This run uses the IHP SG13G2 PDK with a modified .lib file. The gates' delay, capacitance and power values were changed, so the results differ from those of the original IHP SG13G2. The other PDK files (.lef, .gds, wire RC) are unchanged.

==> src/rtl/sdram_mport_arbiter.sv <==
// sdram_mport_arbiter: N-port front end for the single-client SDRAM controller.
// Grants one client burst at a time (round robin), forwards the burst request to the
// controller, counts per-word acks for end of burst and routes acks/read data back.
// Optional macro SDRAM_ARB_PRIO_EN: port 0 wins arbitration whenever it requests;
// the remaining ports keep round robin among themselves.
module sdram_mport_arbiter #(
  parameter int NUM_PORTS = 4,
  parameter int ADDR_W    = 24,
  parameter int DATA_W    = 16,
  parameter int LEN_W     = 10
) (
  input  logic                        sys_clk_i,
  input  logic                        rst_n_i,
  input  logic                        sdram_init_end_i,
  input  logic [NUM_PORTS-1:0]        port_req_i,
  input  logic [NUM_PORTS-1:0]        port_wr_i,
  input  logic [NUM_PORTS*ADDR_W-1:0] port_addr_i,
  input  logic [NUM_PORTS*LEN_W-1:0]  port_len_i,
  input  logic [NUM_PORTS*DATA_W-1:0] port_wr_data_i,
  output logic [NUM_PORTS-1:0]        port_ack_o,
  output logic [DATA_W-1:0]           port_rd_data_o,
  output logic [NUM_PORTS-1:0]        port_done_o,
  output logic [NUM_PORTS-1:0]        port_grant_o,
  output logic                        sdram_wr_req_o,
  output logic                        sdram_rd_req_o,
  output logic [ADDR_W-1:0]           sdram_wr_addr_o,
  output logic [ADDR_W-1:0]           sdram_rd_addr_o,
  output logic [LEN_W-1:0]            sdram_wr_length_o,
  output logic [LEN_W-1:0]            sdram_rd_length_o,
  output logic [DATA_W-1:0]           sdram_wr_data_o,
  input  logic                        sdram_wr_ack_i,
  input  logic                        sdram_rd_ack_i,
  input  logic [DATA_W-1:0]           sdram_rd_data_i
);

  localparam int unsigned NP    = NUM_PORTS;
  localparam int          PTR_W = (NUM_PORTS > 1) ? $clog2(NUM_PORTS) : 1;

  localparam logic [1:0] ST_IDLE  = 2'd0;
  localparam logic [1:0] ST_ARB   = 2'd1;
  localparam logic [1:0] ST_BURST = 2'd2;
  localparam logic [1:0] ST_DONE  = 2'd3;

  logic [1:0]        state;
  logic [PTR_W-1:0]  rr_ptr;
  logic [PTR_W-1:0]  gidx;
  logic              gwr;
  logic [ADDR_W-1:0] gaddr;
  logic [LEN_W-1:0]  glen;
  logic [LEN_W-1:0]  cnt;

  logic              found;
  logic [PTR_W-1:0]  pick;
  logic [PTR_W-1:0]  probe;
  logic [NUM_PORTS-1:0] rr_req;
  int unsigned       slot;
  logic [LEN_W-1:0]  pick_len;
  logic [NUM_PORTS-1:0] gsel;

  logic in_burst;
  logic dir_ack;
  logic last_word;

  // Pick the first requester at or after rr_ptr+1 (port 0 first when prioritised)
  always_comb begin
    found  = 1'b0;
    pick   = '0;
    probe  = '0;
    slot   = 0;
    rr_req = port_req_i;
`ifdef SDRAM_ARB_PRIO_EN
    rr_req[0] = 1'b0;
    if (port_req_i[0]) found = 1'b1;
`endif
    for (int unsigned i = 0; i < NP; i++) begin
      slot  = (32'(rr_ptr) + 32'd1 + i) % NP;
      probe = PTR_W'(slot);
      if (!found && rr_req[probe]) begin
        found = 1'b1;
        pick  = probe;
      end
    end
  end

  assign pick_len = port_len_i[pick*LEN_W +: LEN_W];

  // One-hot view of the latched grant index
  always_comb begin
    gsel       = '0;
    gsel[gidx] = 1'b1;
  end

  assign in_burst  = (state == ST_BURST);
  assign dir_ack   = in_burst & (gwr ? sdram_wr_ack_i : sdram_rd_ack_i);
  // Request drops in the cycle of the final ack so the controller never starts another burst
  assign last_word = dir_ack & (cnt == glen - LEN_W'(1));

  assign sdram_wr_req_o    = in_burst & gwr & ~last_word;
  assign sdram_rd_req_o    = in_burst & ~gwr & ~last_word;
  assign sdram_wr_addr_o   = gaddr;
  assign sdram_rd_addr_o   = gaddr;
  assign sdram_wr_length_o = glen;
  assign sdram_rd_length_o = glen;
  assign sdram_wr_data_o   = in_burst ? port_wr_data_i[gidx*DATA_W +: DATA_W] : '0;

  assign port_grant_o   = (in_burst || state == ST_DONE) ? gsel : '0;
  assign port_ack_o     = dir_ack ? gsel : '0;
  assign port_done_o    = (state == ST_DONE) ? gsel : '0;
  assign port_rd_data_o = sdram_rd_data_i;

  // Sequencer: wait for init, arbitrate, count burst words, retire the grant
  always_ff @(posedge sys_clk_i or negedge rst_n_i) begin
    if (!rst_n_i) begin
      state  <= ST_IDLE;
      rr_ptr <= PTR_W'(NP - 1);
      gidx   <= '0;
      gwr    <= 1'b0;
      gaddr  <= '0;
      glen   <= '0;
      cnt    <= '0;
    end else begin
      case (state)
        ST_IDLE: begin
          if (sdram_init_end_i) state <= ST_ARB;
        end
        ST_ARB: begin
          if (found) begin
            gidx  <= pick;
            gwr   <= port_wr_i[pick];
            gaddr <= port_addr_i[pick*ADDR_W +: ADDR_W];
            glen  <= pick_len;
            cnt   <= '0;
            state <= (pick_len == '0) ? ST_DONE : ST_BURST;
          end
        end
        ST_BURST: begin
          if (dir_ack) begin
            if (last_word) begin
              cnt   <= '0;
              state <= ST_DONE;
            end else begin
              cnt <= cnt + LEN_W'(1);
            end
          end
        end
        ST_DONE: begin
`ifdef SDRAM_ARB_PRIO_EN
          if (gidx != '0) rr_ptr <= gidx;
`else
          rr_ptr <= gidx;
`endif
          state <= ST_ARB;
        end
        default: state <= ST_IDLE;
      endcase
    end
  end

endmodule
==> config.mk <==
export PLATFORM = ihp-sg13g2
export DESIGN_NAME = sdram_mport_arbiter
export DESIGN_NICKNAME = d
export VERILOG_FILES = /design/src/rtl/sdram_mport_arbiter.sv
export SDC_FILE = /design/constraint.sdc
export NUM_CORES = 1
export LEC_CHECK = 0
export BUFFER_PORTS_ARGS = -buffer_cell sg13g2_buf_2
export CAP_MARGIN = 10
export CORE_MARGIN = 25
export CORE_UTILIZATION = 44
export CTS_CLUSTER_DIAMETER = 80
export DETAILED_ROUTE_END_ITERATION = 16
export GPL_TIMING_DRIVEN = 0
export LIB_FILES = /design/modified/sg13g2_stdcell_typ_1p20V_25C.lib
export PLACE_DENSITY = 0.83
export SYNTH_ARGS = -nofsm -noshare
export SYNTH_HDL_FRONTEND = slang
export SYNTH_SLANG_ARGS = --single-unit
==> constraint.sdc <==
create_clock -name sys_clk_i -period 1.59 [get_ports sys_clk_i]
set_input_delay 0.3975 -clock sys_clk_i [delete_from_list [all_inputs] [get_ports sys_clk_i]]
set_output_delay 0.3975 -clock sys_clk_i [all_outputs]
set_load 0.05 [all_outputs]
==> ihp-sg13g2_excerpts/config.mk <==
# Some lines of ihp-sg13g2/config.mk
# A value set with ?= is a default, which the design's own settings replace.
export DONT_USE_CELLS += \
sg13g2_lgcp_1 \
sg13g2_sighold \
sg13g2_slgcp_1 \
sg13g2_dfrbp_2
export MIN_ROUTING_LAYER    ?= Metal2
export MAX_ROUTING_LAYER    ?= Metal5
==> ihp-sg13g2_excerpts/tech.lef <==
# Some lines of ihp-sg13g2/lef/sg13g2_tech.lef
LAYER Metal1
  TYPE ROUTING ;
  DIRECTION HORIZONTAL ;
  PITCH 0.42 ;
  WIDTH 0.16 ;
END Metal1
LAYER Metal2
  TYPE ROUTING ;
  DIRECTION VERTICAL ;
  PITCH 0.48 ;
  WIDTH 0.20 ;
END Metal2
LAYER Metal3
  TYPE ROUTING ;
  DIRECTION HORIZONTAL ;
  PITCH 0.42 ;
  WIDTH 0.20 ;
END Metal3
LAYER Metal4
  TYPE ROUTING ;
  DIRECTION VERTICAL ;
  PITCH 0.48 ;
  WIDTH 0.20 ;
END Metal4
LAYER Metal5
  TYPE ROUTING ;
  DIRECTION HORIZONTAL ;
  PITCH 0.42 ;
  WIDTH 0.20 ;
END Metal5
# Some lines of ihp-sg13g2/lef/sg13g2_stdcell.lef
SITE CoreSite
  CLASS CORE ;
  SIZE 0.48 BY 3.78 ;
END CoreSite
==> ihp-sg13g2_excerpts/setRC.tcl <==
# Some lines of ihp-sg13g2/setRC.tcl
# Resistance in kohm and capacitance in pF, per um of wire. Final timing uses extracted values instead.
set_layer_rc -layer Metal2 -resistance 2.53519E-03 -capacitance 1.69121E-04
set_layer_rc -layer Metal3 -resistance 1.54329E-03 -capacitance 1.82832E-04
set_layer_rc -layer Metal4 -resistance 6.31424E-04 -capacitance 1.66454E-04
set_layer_rc -layer Metal5 -resistance 6.84051E-04 -capacitance 8.57431E-05
set_wire_rc -signal -resistance 2.07259E-03 -capacitance 1.73072E-04
set_wire_rc -clock -resistance 2.48603E-03 -capacitance 1.44812E-04
==> ihp-sg13g2_excerpts/modified/cells.lib <==
/* modified .lib (not the original values) */
/* An excerpt, not the whole library; the values are the modified ones that the flow read. Cells:
   for some kinds of gate, the type with the most total area after synthesis. Some cells of the
   worst setup path after synthesis are included. Some of that path's arcs have their delay table,
   with only the index points near the path's slews and loads. Where several tables fit an arc's
   edges, the slowest sets its delay; tables that set no delay on this path are left out. The other
   tables are samples, cut to their first index points. Other cells, attributes and tables are
   omitted. */
/* /design/modified/sg13g2_stdcell_typ_1p20V_25C.lib (modified) */
library (sg13g2_stdcell_typ_1p20V_25C) {
  delay_model : table_lookup;
  capacitive_load_unit (1,pf);
  leakage_power_unit : "1pW";
  time_unit : "1ns";
  voltage_unit : "1V";
  nom_voltage : 1.2;
  power_lut_template (POWER_7x7ds1) {
    variable_1 : input_transition_time;
    variable_2 : total_output_net_capacitance;
  }
  lu_table_template (TIMING_DELAY_7x7ds1) {
    variable_1 : input_net_transition;
    variable_2 : total_output_net_capacitance;
  }
  power_lut_template (passive_POWER_7x1ds1) {
    variable_1 : input_transition_time;
  }
  cell (sg13g2_a21oi_1) {
    area : 9.072;
    cell_leakage_power : 165.992;
    pin (Y) {
      direction : "output";
      function : "!((A1*A2)+B1)";
      max_capacitance : 0.3;
      timing () {
        related_pin : "A2";
        timing_sense : negative_unate;
        timing_type : combinational;
        cell_fall (TIMING_DELAY_7x7ds1) {
          index_1 ("0.0186, 0.0966, 0.174");
          index_2 ("0.001, 0.0234, 0.039");
          values ( \
            "0.0432891, 0.136861, 0.20023", \
            "0.0717999, 0.173827, 0.237723", \
            "0.0905413, 0.205844, 0.272311" \
          );
        }
      }
    }
    pin (A1) {
      direction : "input";
      capacitance : 0.00412907;
    }
    pin (A2) {
      direction : "input";
      capacitance : 0.0041778;
    }
    pin (B1) {
      direction : "input";
      capacitance : 0.00394326;
    }
  }
  cell (sg13g2_and2_1) {
    area : 9.072;
    cell_leakage_power : 308.246;
    pin (X) {
      direction : "output";
      function : "(A*B)";
      max_capacitance : 0.3;
      timing () {
        related_pin : "B";
        timing_sense : positive_unate;
        timing_type : combinational;
        cell_fall (TIMING_DELAY_7x7ds1) {
          index_1 ("0.0966, 0.174");
          index_2 ("0.039, 0.0648");
          values ( \
            "0.174997, 0.22802", \
            "0.197964, 0.25108" \
          );
        }
      }
    }
    pin (A) {
      direction : "input";
      capacitance : 0.00287309;
    }
    pin (B) {
      direction : "input";
      capacitance : 0.00286582;
    }
  }
  cell (sg13g2_buf_1) {
    area : 7.2576;
    cell_leakage_power : 141.206;
    pin (X) {
      direction : "output";
      function : "A";
      max_capacitance : 0.3;
      internal_power () {
        related_pin : "A";
        rise_power (POWER_7x7ds1) {
          index_1 ("0.0186, 0.0966, 0.174");
          index_2 ("0.001, 0.0234");
          values ( \
            "0.00908593, 0.00973783", \
            "0.00865445, 0.00918878", \
            "0.00871485, 0.00910684" \
          );
        }
      }
    }
    pin (A) {
      direction : "input";
      capacitance : 0.00296504;
    }
  }
  cell (sg13g2_buf_4) {
    area : 14.5152;
    pin (X) {
      direction : "output";
      function : "A";
      max_capacitance : 1.2;
      timing () {
        related_pin : "A";
        timing_sense : positive_unate;
        timing_type : combinational;
        cell_fall (TIMING_DELAY_7x7ds1) {
          index_1 ("0.0186, 0.0966");
          index_2 ("0.001, 0.0936, 0.156");
          values ( \
            "0.057449, 0.116514, 0.149094", \
            "0.0918575, 0.151851, 0.184575" \
          );
        }
      }
    }
    pin (A) {
      direction : "input";
      capacitance : 0.00484982;
    }
  }
  cell (sg13g2_dfrbpq_1) {
    area : 48.9888;
    cell_leakage_power : 801.51;
    pin (Q) {
      direction : "output";
      function : "IQ";
      max_capacitance : 0.3;
      timing () {
        related_pin : "CLK";
        timing_sense : non_unate;
        timing_type : rising_edge;
        cell_fall (TIMING_DELAY_7x7ds1) {
          index_1 ("0.0186, 0.0966");
          index_2 ("0.039, 0.0648, 0.108");
          values ( \
            "0.187673, 0.231661, 0.305269", \
            "0.216834, 0.2608, 0.334291" \
          );
        }
      }
    }
    pin (CLK) {
      direction : "input";
      capacitance : 0.00329592;
      internal_power () {
        rise_power (passive_POWER_7x1ds1) {
          index_1 ("0.0186, 0.0966");
          values ( \
            "0.00961072, 0.00927463" \
          );
        }
      }
    }
    pin (D) {
      direction : "input";
      capacitance : 0.00168935;
    }
    pin (RESET_B) {
      direction : "input";
      capacitance : 0.00605313;
    }
    ff (IQ,IQN) {
      clear : "RESET_B'";
      clocked_on : "CLK";
      next_state : "D";
    }
  }
  cell (sg13g2_inv_1) {
    area : 5.4432;
    cell_leakage_power : 88.8345;
    pin (Y) {
      direction : "output";
      function : "!(A)";
      max_capacitance : 0.3;
      timing () {
        related_pin : "A";
        timing_sense : negative_unate;
        timing_type : combinational;
        cell_rise (TIMING_DELAY_7x7ds1) {
          index_1 ("0.0186, 0.0966, 0.174");
          index_2 ("0.001, 0.0234");
          values ( \
            "0.0119275, 0.0492402", \
            "0.0231034, 0.0738798", \
            "0.0286864, 0.0933974" \
          );
        }
      }
    }
    pin (A) {
      direction : "input";
      capacitance : 0.00332624;
    }
  }
  cell (sg13g2_mux2_2) {
    area : 19.9584;
    pin (X) {
      direction : "output";
      function : "(!S*A0)+(S*A1)";
      max_capacitance : 0.6;
      timing () {
        related_pin : "S";
        timing_sense : negative_unate;
        timing_type : combinational;
        when : "(A0 * !A1)";
        cell_fall (TIMING_DELAY_7x7ds1) {
          index_1 ("0.0186, 0.0966, 0.174");
          index_2 ("0.001, 0.0468");
          values ( \
            "0.140765, 0.209928", \
            "0.170119, 0.239503", \
            "0.188869, 0.258083" \
          );
        }
      }
    }
    pin (A0) {
      direction : "input";
      capacitance : 0.00377003;
    }
    pin (A1) {
      direction : "input";
      capacitance : 0.00391037;
    }
    pin (S) {
      direction : "input";
      capacitance : 0.00685736;
    }
  }
  cell (sg13g2_mux4_1) {
    area : 38.1024;
    cell_leakage_power : 1088.04;
    pin (X) {
      direction : "output";
      function : "(A0*(!S0*!S1))+(A1*(S0*!S1))+(A2*(!S0*S1))+(A3*(S0*S1))";
      max_capacitance : 0.3;
      internal_power () {
        related_pin : "S1";
        rise_power (POWER_7x7ds1) {
          index_1 ("0.0186, 0.0966, 0.174");
          index_2 ("0.001, 0.0234, 0.039");
          values ( \
            "0.00676719, 0.00703946, 0.00708105", \
            "0.00703418, 0.00736397, 0.00738562", \
            "0.00728166, 0.00753109, 0.00759661" \
          );
        }
      }
    }
    pin (A0) {
      direction : "input";
      capacitance : 0.00378406;
    }
    pin (A1) {
      direction : "input";
      capacitance : 0.00375325;
    }
    pin (A2) {
      direction : "input";
      capacitance : 0.00378223;
    }
    pin (A3) {
      direction : "input";
      capacitance : 0.00386622;
    }
    pin (S0) {
      direction : "input";
      capacitance : 0.0112183;
    }
    pin (S1) {
      direction : "input";
      capacitance : 0.00682455;
    }
  }
  cell (sg13g2_nand2_1) {
    area : 7.2576;
    cell_leakage_power : 166.553;
    pin (Y) {
      direction : "output";
      function : "!(A*B)";
      max_capacitance : 0.3;
      timing () {
        related_pin : "A";
        timing_sense : negative_unate;
        timing_type : combinational;
        cell_rise (TIMING_DELAY_7x7ds1) {
          index_1 ("0.0186, 0.0966, 0.174");
          index_2 ("0.001, 0.0234, 0.039");
          values ( \
            "0.016357, 0.0625394, 0.0936691", \
            "0.031468, 0.0932494, 0.12549", \
            "0.0390091, 0.117582, 0.153672" \
          );
        }
      }
    }
    pin (A) {
      direction : "input";
      capacitance : 0.00314566;
    }
    pin (B) {
      direction : "input";
      capacitance : 0.00324615;
    }
  }
  cell (sg13g2_nor2_1) {
    area : 7.2576;
    cell_leakage_power : 221.406;
    pin (Y) {
      direction : "output";
      function : "!(A+B)";
      max_capacitance : 0.3;
    }
    pin (A) {
      direction : "input";
      capacitance : 0.00389207;
    }
    pin (B) {
      direction : "input";
      capacitance : 0.0037364;
    }
  }
  cell (sg13g2_nor4_2) {
    area : 21.7728;
    pin (Y) {
      direction : "output";
      function : "!(A+B+C+D)";
      max_capacitance : 0.6;
      timing () {
        related_pin : "C";
        timing_sense : negative_unate;
        timing_type : combinational;
        cell_rise (TIMING_DELAY_7x7ds1) {
          index_1 ("0.0186, 0.0966");
          index_2 ("0.001, 0.0468, 0.078");
          values ( \
            "0.053064, 0.212573, 0.31955", \
            "0.0667957, 0.227725, 0.335025" \
          );
        }
      }
    }
    pin (A) {
      direction : "input";
      capacitance : 0.00737137;
    }
    pin (B) {
      direction : "input";
      capacitance : 0.00731796;
    }
    pin (C) {
      direction : "input";
      capacitance : 0.00726024;
    }
    pin (D) {
      direction : "input";
      capacitance : 0.00708348;
    }
  }
  cell (sg13g2_o21ai_1) {
    area : 9.072;
    cell_leakage_power : 252.014;
    pin (Y) {
      direction : "output";
      function : "!((A1+A2)*B1)";
      max_capacitance : 0.3;
      timing () {
        related_pin : "A1";
        timing_sense : negative_unate;
        timing_type : combinational;
        cell_rise (TIMING_DELAY_7x7ds1) {
          index_1 ("0.0186, 0.0966");
          index_2 ("0.001, 0.0234");
          values ( \
            "0.0414417, 0.138649", \
            "0.0591159, 0.15874" \
          );
        }
      }
    }
    pin (A1) {
      direction : "input";
      capacitance : 0.00367499;
    }
    pin (A2) {
      direction : "input";
      capacitance : 0.00364125;
    }
    pin (B1) {
      direction : "input";
      capacitance : 0.0034985;
    }
  }
  cell (sg13g2_or2_1) {
    area : 9.072;
    cell_leakage_power : 159.704;
    pin (X) {
      direction : "output";
      function : "(A+B)";
      max_capacitance : 0.3;
    }
    pin (A) {
      direction : "input";
      capacitance : 0.00246875;
    }
    pin (B) {
      direction : "input";
      capacitance : 0.00229712;
    }
  }
  cell (sg13g2_or4_1) {
    area : 14.5152;
    pin (X) {
      direction : "output";
      function : "(A+B+C+D)";
      max_capacitance : 0.3;
      timing () {
        related_pin : "A";
        timing_sense : positive_unate;
        timing_type : combinational;
        cell_fall (TIMING_DELAY_7x7ds1) {
          index_1 ("0.0186, 0.0966, 0.174, 0.3294");
          index_2 ("0.001, 0.0234");
          values ( \
            "0.175145, 0.256894", \
            "0.199759, 0.281489", \
            "0.217515, 0.299833", \
            "0.244001, 0.328343" \
          );
        }
      }
    }
    pin (A) {
      direction : "input";
      capacitance : 0.00258785;
    }
    pin (B) {
      direction : "input";
      capacitance : 0.00249715;
    }
    pin (C) {
      direction : "input";
      capacitance : 0.00246439;
    }
    pin (D) {
      direction : "input";
      capacitance : 0.00238229;
    }
  }
  cell (sg13g2_xnor2_1) {
    area : 14.5152;
    cell_leakage_power : 331.104;
    pin (Y) {
      direction : "output";
      function : "!(A^B)";
      max_capacitance : 0.3;
      timing () {
        related_pin : "A";
        timing_sense : non_unate;
        timing_type : combinational;
        cell_rise (TIMING_DELAY_7x7ds1) {
          index_1 ("0.0186, 0.0966, 0.174");
          index_2 ("0.001, 0.0234");
          values ( \
            "0.041885, 0.14354", \
            "0.0630921, 0.168309", \
            "0.0762663, 0.189703" \
          );
        }
      }
    }
    pin (A) {
      direction : "input";
      capacitance : 0.00713967;
    }
    pin (B) {
      direction : "input";
      capacitance : 0.00646215;
    }
  }
}
# results with the modified .lib
# The excerpt's cells in the synthesized netlist
[synth_cell_usage] cell_type="dfrbpq_1" count=51 area_um2=2498.4
[synth_cell_usage] cell_type="mux4_1" count=51 area_um2=1943.2
[synth_cell_usage] cell_type="buf_1" count=60 area_um2=435.5
[synth_cell_usage] cell_type="and2_1" count=19 area_um2=172.4
[synth_cell_usage] cell_type="o21ai_1" count=16 area_um2=145.2
[synth_cell_usage] cell_type="nor2_1" count=19 area_um2=137.9
[synth_cell_usage] cell_type="mux2_2" count=5 area_um2=99.8
[synth_cell_usage] cell_type="a21oi_1" count=10 area_um2=90.7
[synth_cell_usage] cell_type="nand2_1" count=12 area_um2=87.1
[synth_cell_usage] cell_type="xnor2_1" count=6 area_um2=87.1
[synth_cell_usage] cell_type="inv_1" count=12 area_um2=65.3
[synth_cell_usage] cell_type="nor4_2" count=2 area_um2=43.5
[synth_cell_usage] cell_type="buf_4" count=2 area_um2=29.0
[synth_cell_usage] cell_type="or2_1" count=2 area_um2=18.1
[synth_cell_usage] cell_type="or4_1" count=1 area_um2=14.5
[synth_cell_usage] cell_type="types not in the excerpt (19)" count=104 area_um2=1493.2
[synth_cell_usage] cell_type="total" count=372 area_um2=7360.9

# Worst setup path after synthesis, arc by arc
# No wires, ideal clock.
[synth_launch] path_type="register -> output" launch_clock_arrival_ns=0.0000
[synth_path_arcs] cell_type="dfrbpq_1" arc="CLK->Q" edges="rise->fall" input_transition_ns=0.0000 load_cap_pF=0.0702 cell_delay_ns=0.2340 t_out_ns=0.2340
[synth_path_arcs] cell_type="or4_1" arc="A->X" edges="fall->fall" input_transition_ns=0.1681 load_cap_pF=0.0046 cell_delay_ns=0.2295 t_out_ns=0.4635
[synth_path_arcs] cell_type="buf_4" arc="A->X" edges="fall->fall" input_transition_ns=0.0457 load_cap_pF=0.0249 cell_delay_ns=0.0847 t_out_ns=0.5483
[synth_path_arcs] cell_type="nor4_2" arc="C->Y" edges="fall->rise" input_transition_ns=0.0318 load_cap_pF=0.0069 cell_delay_ns=0.0760 t_out_ns=0.6243
[synth_path_arcs] cell_type="mux2_2" arc="S->X" edges="rise->fall" input_transition_ns=0.0756 load_cap_pF=0.0075 cell_delay_ns=0.1720 t_out_ns=0.7963
[synth_path_arcs] cell_type="nor4_2" arc="A->Y" edges="fall->rise" input_transition_ns=0.0383 load_cap_pF=0.0211 cell_delay_ns=0.1382 t_out_ns=0.9345
[synth_path_arcs] cell_type="a21oi_1" arc="A2->Y" edges="rise->fall" input_transition_ns=0.1382 load_cap_pF=0.0122 cell_delay_ns=0.1363 t_out_ns=1.0708
[synth_path_arcs] cell_type="and2_1" arc="B->X" edges="fall->fall" input_transition_ns=0.0989 load_cap_pF=0.0500 cell_delay_ns=0.1983 t_out_ns=1.2691
[synth_capture] arrival_time_ns=1.2691 required_ns=1.1925 setup_slack_ns=-0.0766

# results with the modified .lib
==> results.md <==
- Outcome: complete, but fails checks
- Failing checks: negative setup slack
- Pin count of the biggest net entering global routing: 9
- Initial antenna violation count: 0
- Arr. time, crit path: 1300 ps
- PwrDens: 1020 nW/um^2
- Die area: 32,200 sq um
- Die H: 179 um
- NumNets Final: 970
- RR Startpoint: sdram_rd_length_o[1]
- Post-Layout Inst Area: 11,000 sq um
- WHS Path Cells: 2
- R2r worst-path depth: 11
- CP max FO: 4
- Synthesized flop and latch total: 51
- WL per Instance: 37.0 um
- Num rows: 33
- First-pass GRT wire length: 37,500 um
- Final worst clock skew: 7.94 ps
- Syn Nets: 601
- Finished Layout Cells: 746
- Vias per cell: 5.88
- Crit path capture type: output pin
- Worst slew pin tran: 275 ps
- Worst Hold Endpoint: cnt[5]
- IO Pins: 343
- Synth top cells by count: buf_1 (60), dfrbpq_1 (51), mux4_1 (51), mux2_1 (35)
- Clock transition at the registers of the reported paths: 50 ps
- Max-slew violations: 0
- CP Class: register to output pin
- # hold bufs at CTS: 0
- Top FF cell, synth: dfrbpq_1
- # H-tree levels: 3
- Leading area contributor after synthesis: dfrbpq_1
- First DRT Iteration DRCs: 287
- Root Driver: buf_4
- Placer Congestion: 0.646
- Vias in the first global route: 4,511
- Total track usage: 0.109
- Max-fanout violation count: 0
- Relative slew slack: 0.890
- Final min period: 1700 ps
- DRC viols: 0
- DP HPWL: 24,400 um
- CTS tree: built
- Hold WS: 249 ps
- Core ar.: 16,000 sq um
- Vias: 4,389
- Sequential fraction of the synthesis area: 0.339
- Crit share post-route: 1.07
- Port buffer count: 326
- Worst Hold Launch: cnt[5]
- Die W: 179 um
- Reg2reg setup slack: 110 ps
- Count leader, synth: buf_1
- Cell Area, Synth: 7360 sq um
- Synth warn: 1
- Peak VDD IR: 0.0170 V
- Max cap viols: 0
- Router iterations before antenna repair: 5
- Area grow syn2layout: 48.8%
- Mapped Cells: 372
- Syn avg cell area: 19.8 sq um
- Fraction of layout cells with a size suffix above 1: 0.535
- Critical R2R Capture: cnt[5]
- Pwr Total: 11.2 mW
- Final ANT Viol Nets: 0
- CTS Buf Count: 9
- Unrepaired setup endpoints after global routing: yes
- Worst Hold Class: register to register
- Setup ws final: -108 ps
- Num tapcells: 0
- Placed cell areas: 10,500 sq um
- Longest Clk Path Bufs: 2
- CP startpoint kind: register
- Grt total ovfl: 0
- Netlist cell types: 34
- Routed WL: 27,600 um
- Sink Count: 51
- Antenna cells: 0
- Synth area leaders: dfrbpq_1 (34%), mux4_1 (26%), mux2_1 (8.6%)
- Achievable Freq: 589 MHz
- Final setup violation count: 2
- WP data required: 1190 ps
- Hold Violations, Final: 0
- DP Cell Count: 725
- Post-layout util: 0.682
- LEAKAGE: 920 nW
- Post-synth top area share: 0.339
- Initial Util: 0.459
- Clock Latency Late Sink: 230 ps
==> how the worst max path moves through the flow <==
stage,from,end,slack [ps],cells past startpoint
after floorplan,sdram_rd_length_o[3],sdram_wr_req_o,0.6,7
after CTS,sdram_rd_length_o[1],sdram_wr_req_o,-120,8
after global placement,sdram_rd_length_o[1],sdram_wr_req_o,-140,8
final,sdram_rd_length_o[1],sdram_wr_req_o,-110,8
after global routing,sdram_rd_length_o[1],sdram_wr_req_o,-180,8
after detailed placement,port_req_i[3],state[0],-730,12
==> cells in the final DEF (no fill, tap or decap), types with 12 or more instances in the layout <==
master,synthesis,layout
dfrbpq_1,51,45
buf_1,60,76
mux2_1,35,35
buf_8,8,13
inv_1,12,12
nand2_1,12,12
mux4_1,51,51
and2_1,19,18
buf_2,4,333
buf_4,2,26
o21ai_1,16,16
nor2_1,19,19
==> cell type report <==
class | count | area (sq um)
fill | 743 | 5090
multi-input combinational | 235 | 4120
sequential | 51 | 2510
timing repair buffer | 359 | 3350
clock buffer | 16 | 191
buffer | 73 | 715
inverter | 12 | 65.3
==> critical path, cell delays in order, from the launching register on <==
cell,delay (ps)
dfrbpq_2,150
or4_1,190
buf_4,90
nor4_2,90
mux2_2,180
nor4_2,90
a21oi_2,100
and2_2,110
buf_8,80
==> state kept, by name, summed over array words and instances (netlist names) <==
signal             flops
sdram_rd_length_o     10
state                  2
gidx                   2
sdram_rd_addr_o       24
cnt                   10
rr_ptr                 2
gwr                    1
==> stage by stage <==
step	TNS, ps	setup slack, ps
after floorplan	0	0.617
after global placement	-209	-137
after detailed placement	-18200	-731
after CTS	-205	-123
after global routing	-310	-175
final	-174	-108
==> logic make-up (layout without fill, tap and decap cells) <==
kind of cell              after synthesis  count (layout)  synth area share
buffers and inverters                  86             460             0.103
DFF                                    51              51             0.339
muxes                                  91              91             0.364
xor gates and xnor gates                8               8            0.0158
and+or+nand+nor                        99              99             0.126
AOI/OAI and AO/OA                      37              37            0.0527
==> what timing repair did <==
action                                  CTS  global route
endpoints found under the setup margin   41            27
setup buffers                             5             1
pin swaps                                 2             1
gates resized for setup                  28            20
==> power breakdown <==
group,switching (mW),internal [mW]
Sequential,0.443,2.23
Combinational,3.96,3.76
Clock,0.329,0.451
Total,4.73,6.44
==> metal layers <==
metal	track usage	share of wire	vias to the layer above	routed length (um)
Metal5	0	0.0017	-	48
Metal4	0.00355	0.031	6	870
Metal3	0.171	0.43	140	11900
Metal2	0.272	0.54	2077	14800
Metal1	-	-	2166	-
(Power assumes the default switching activity.)
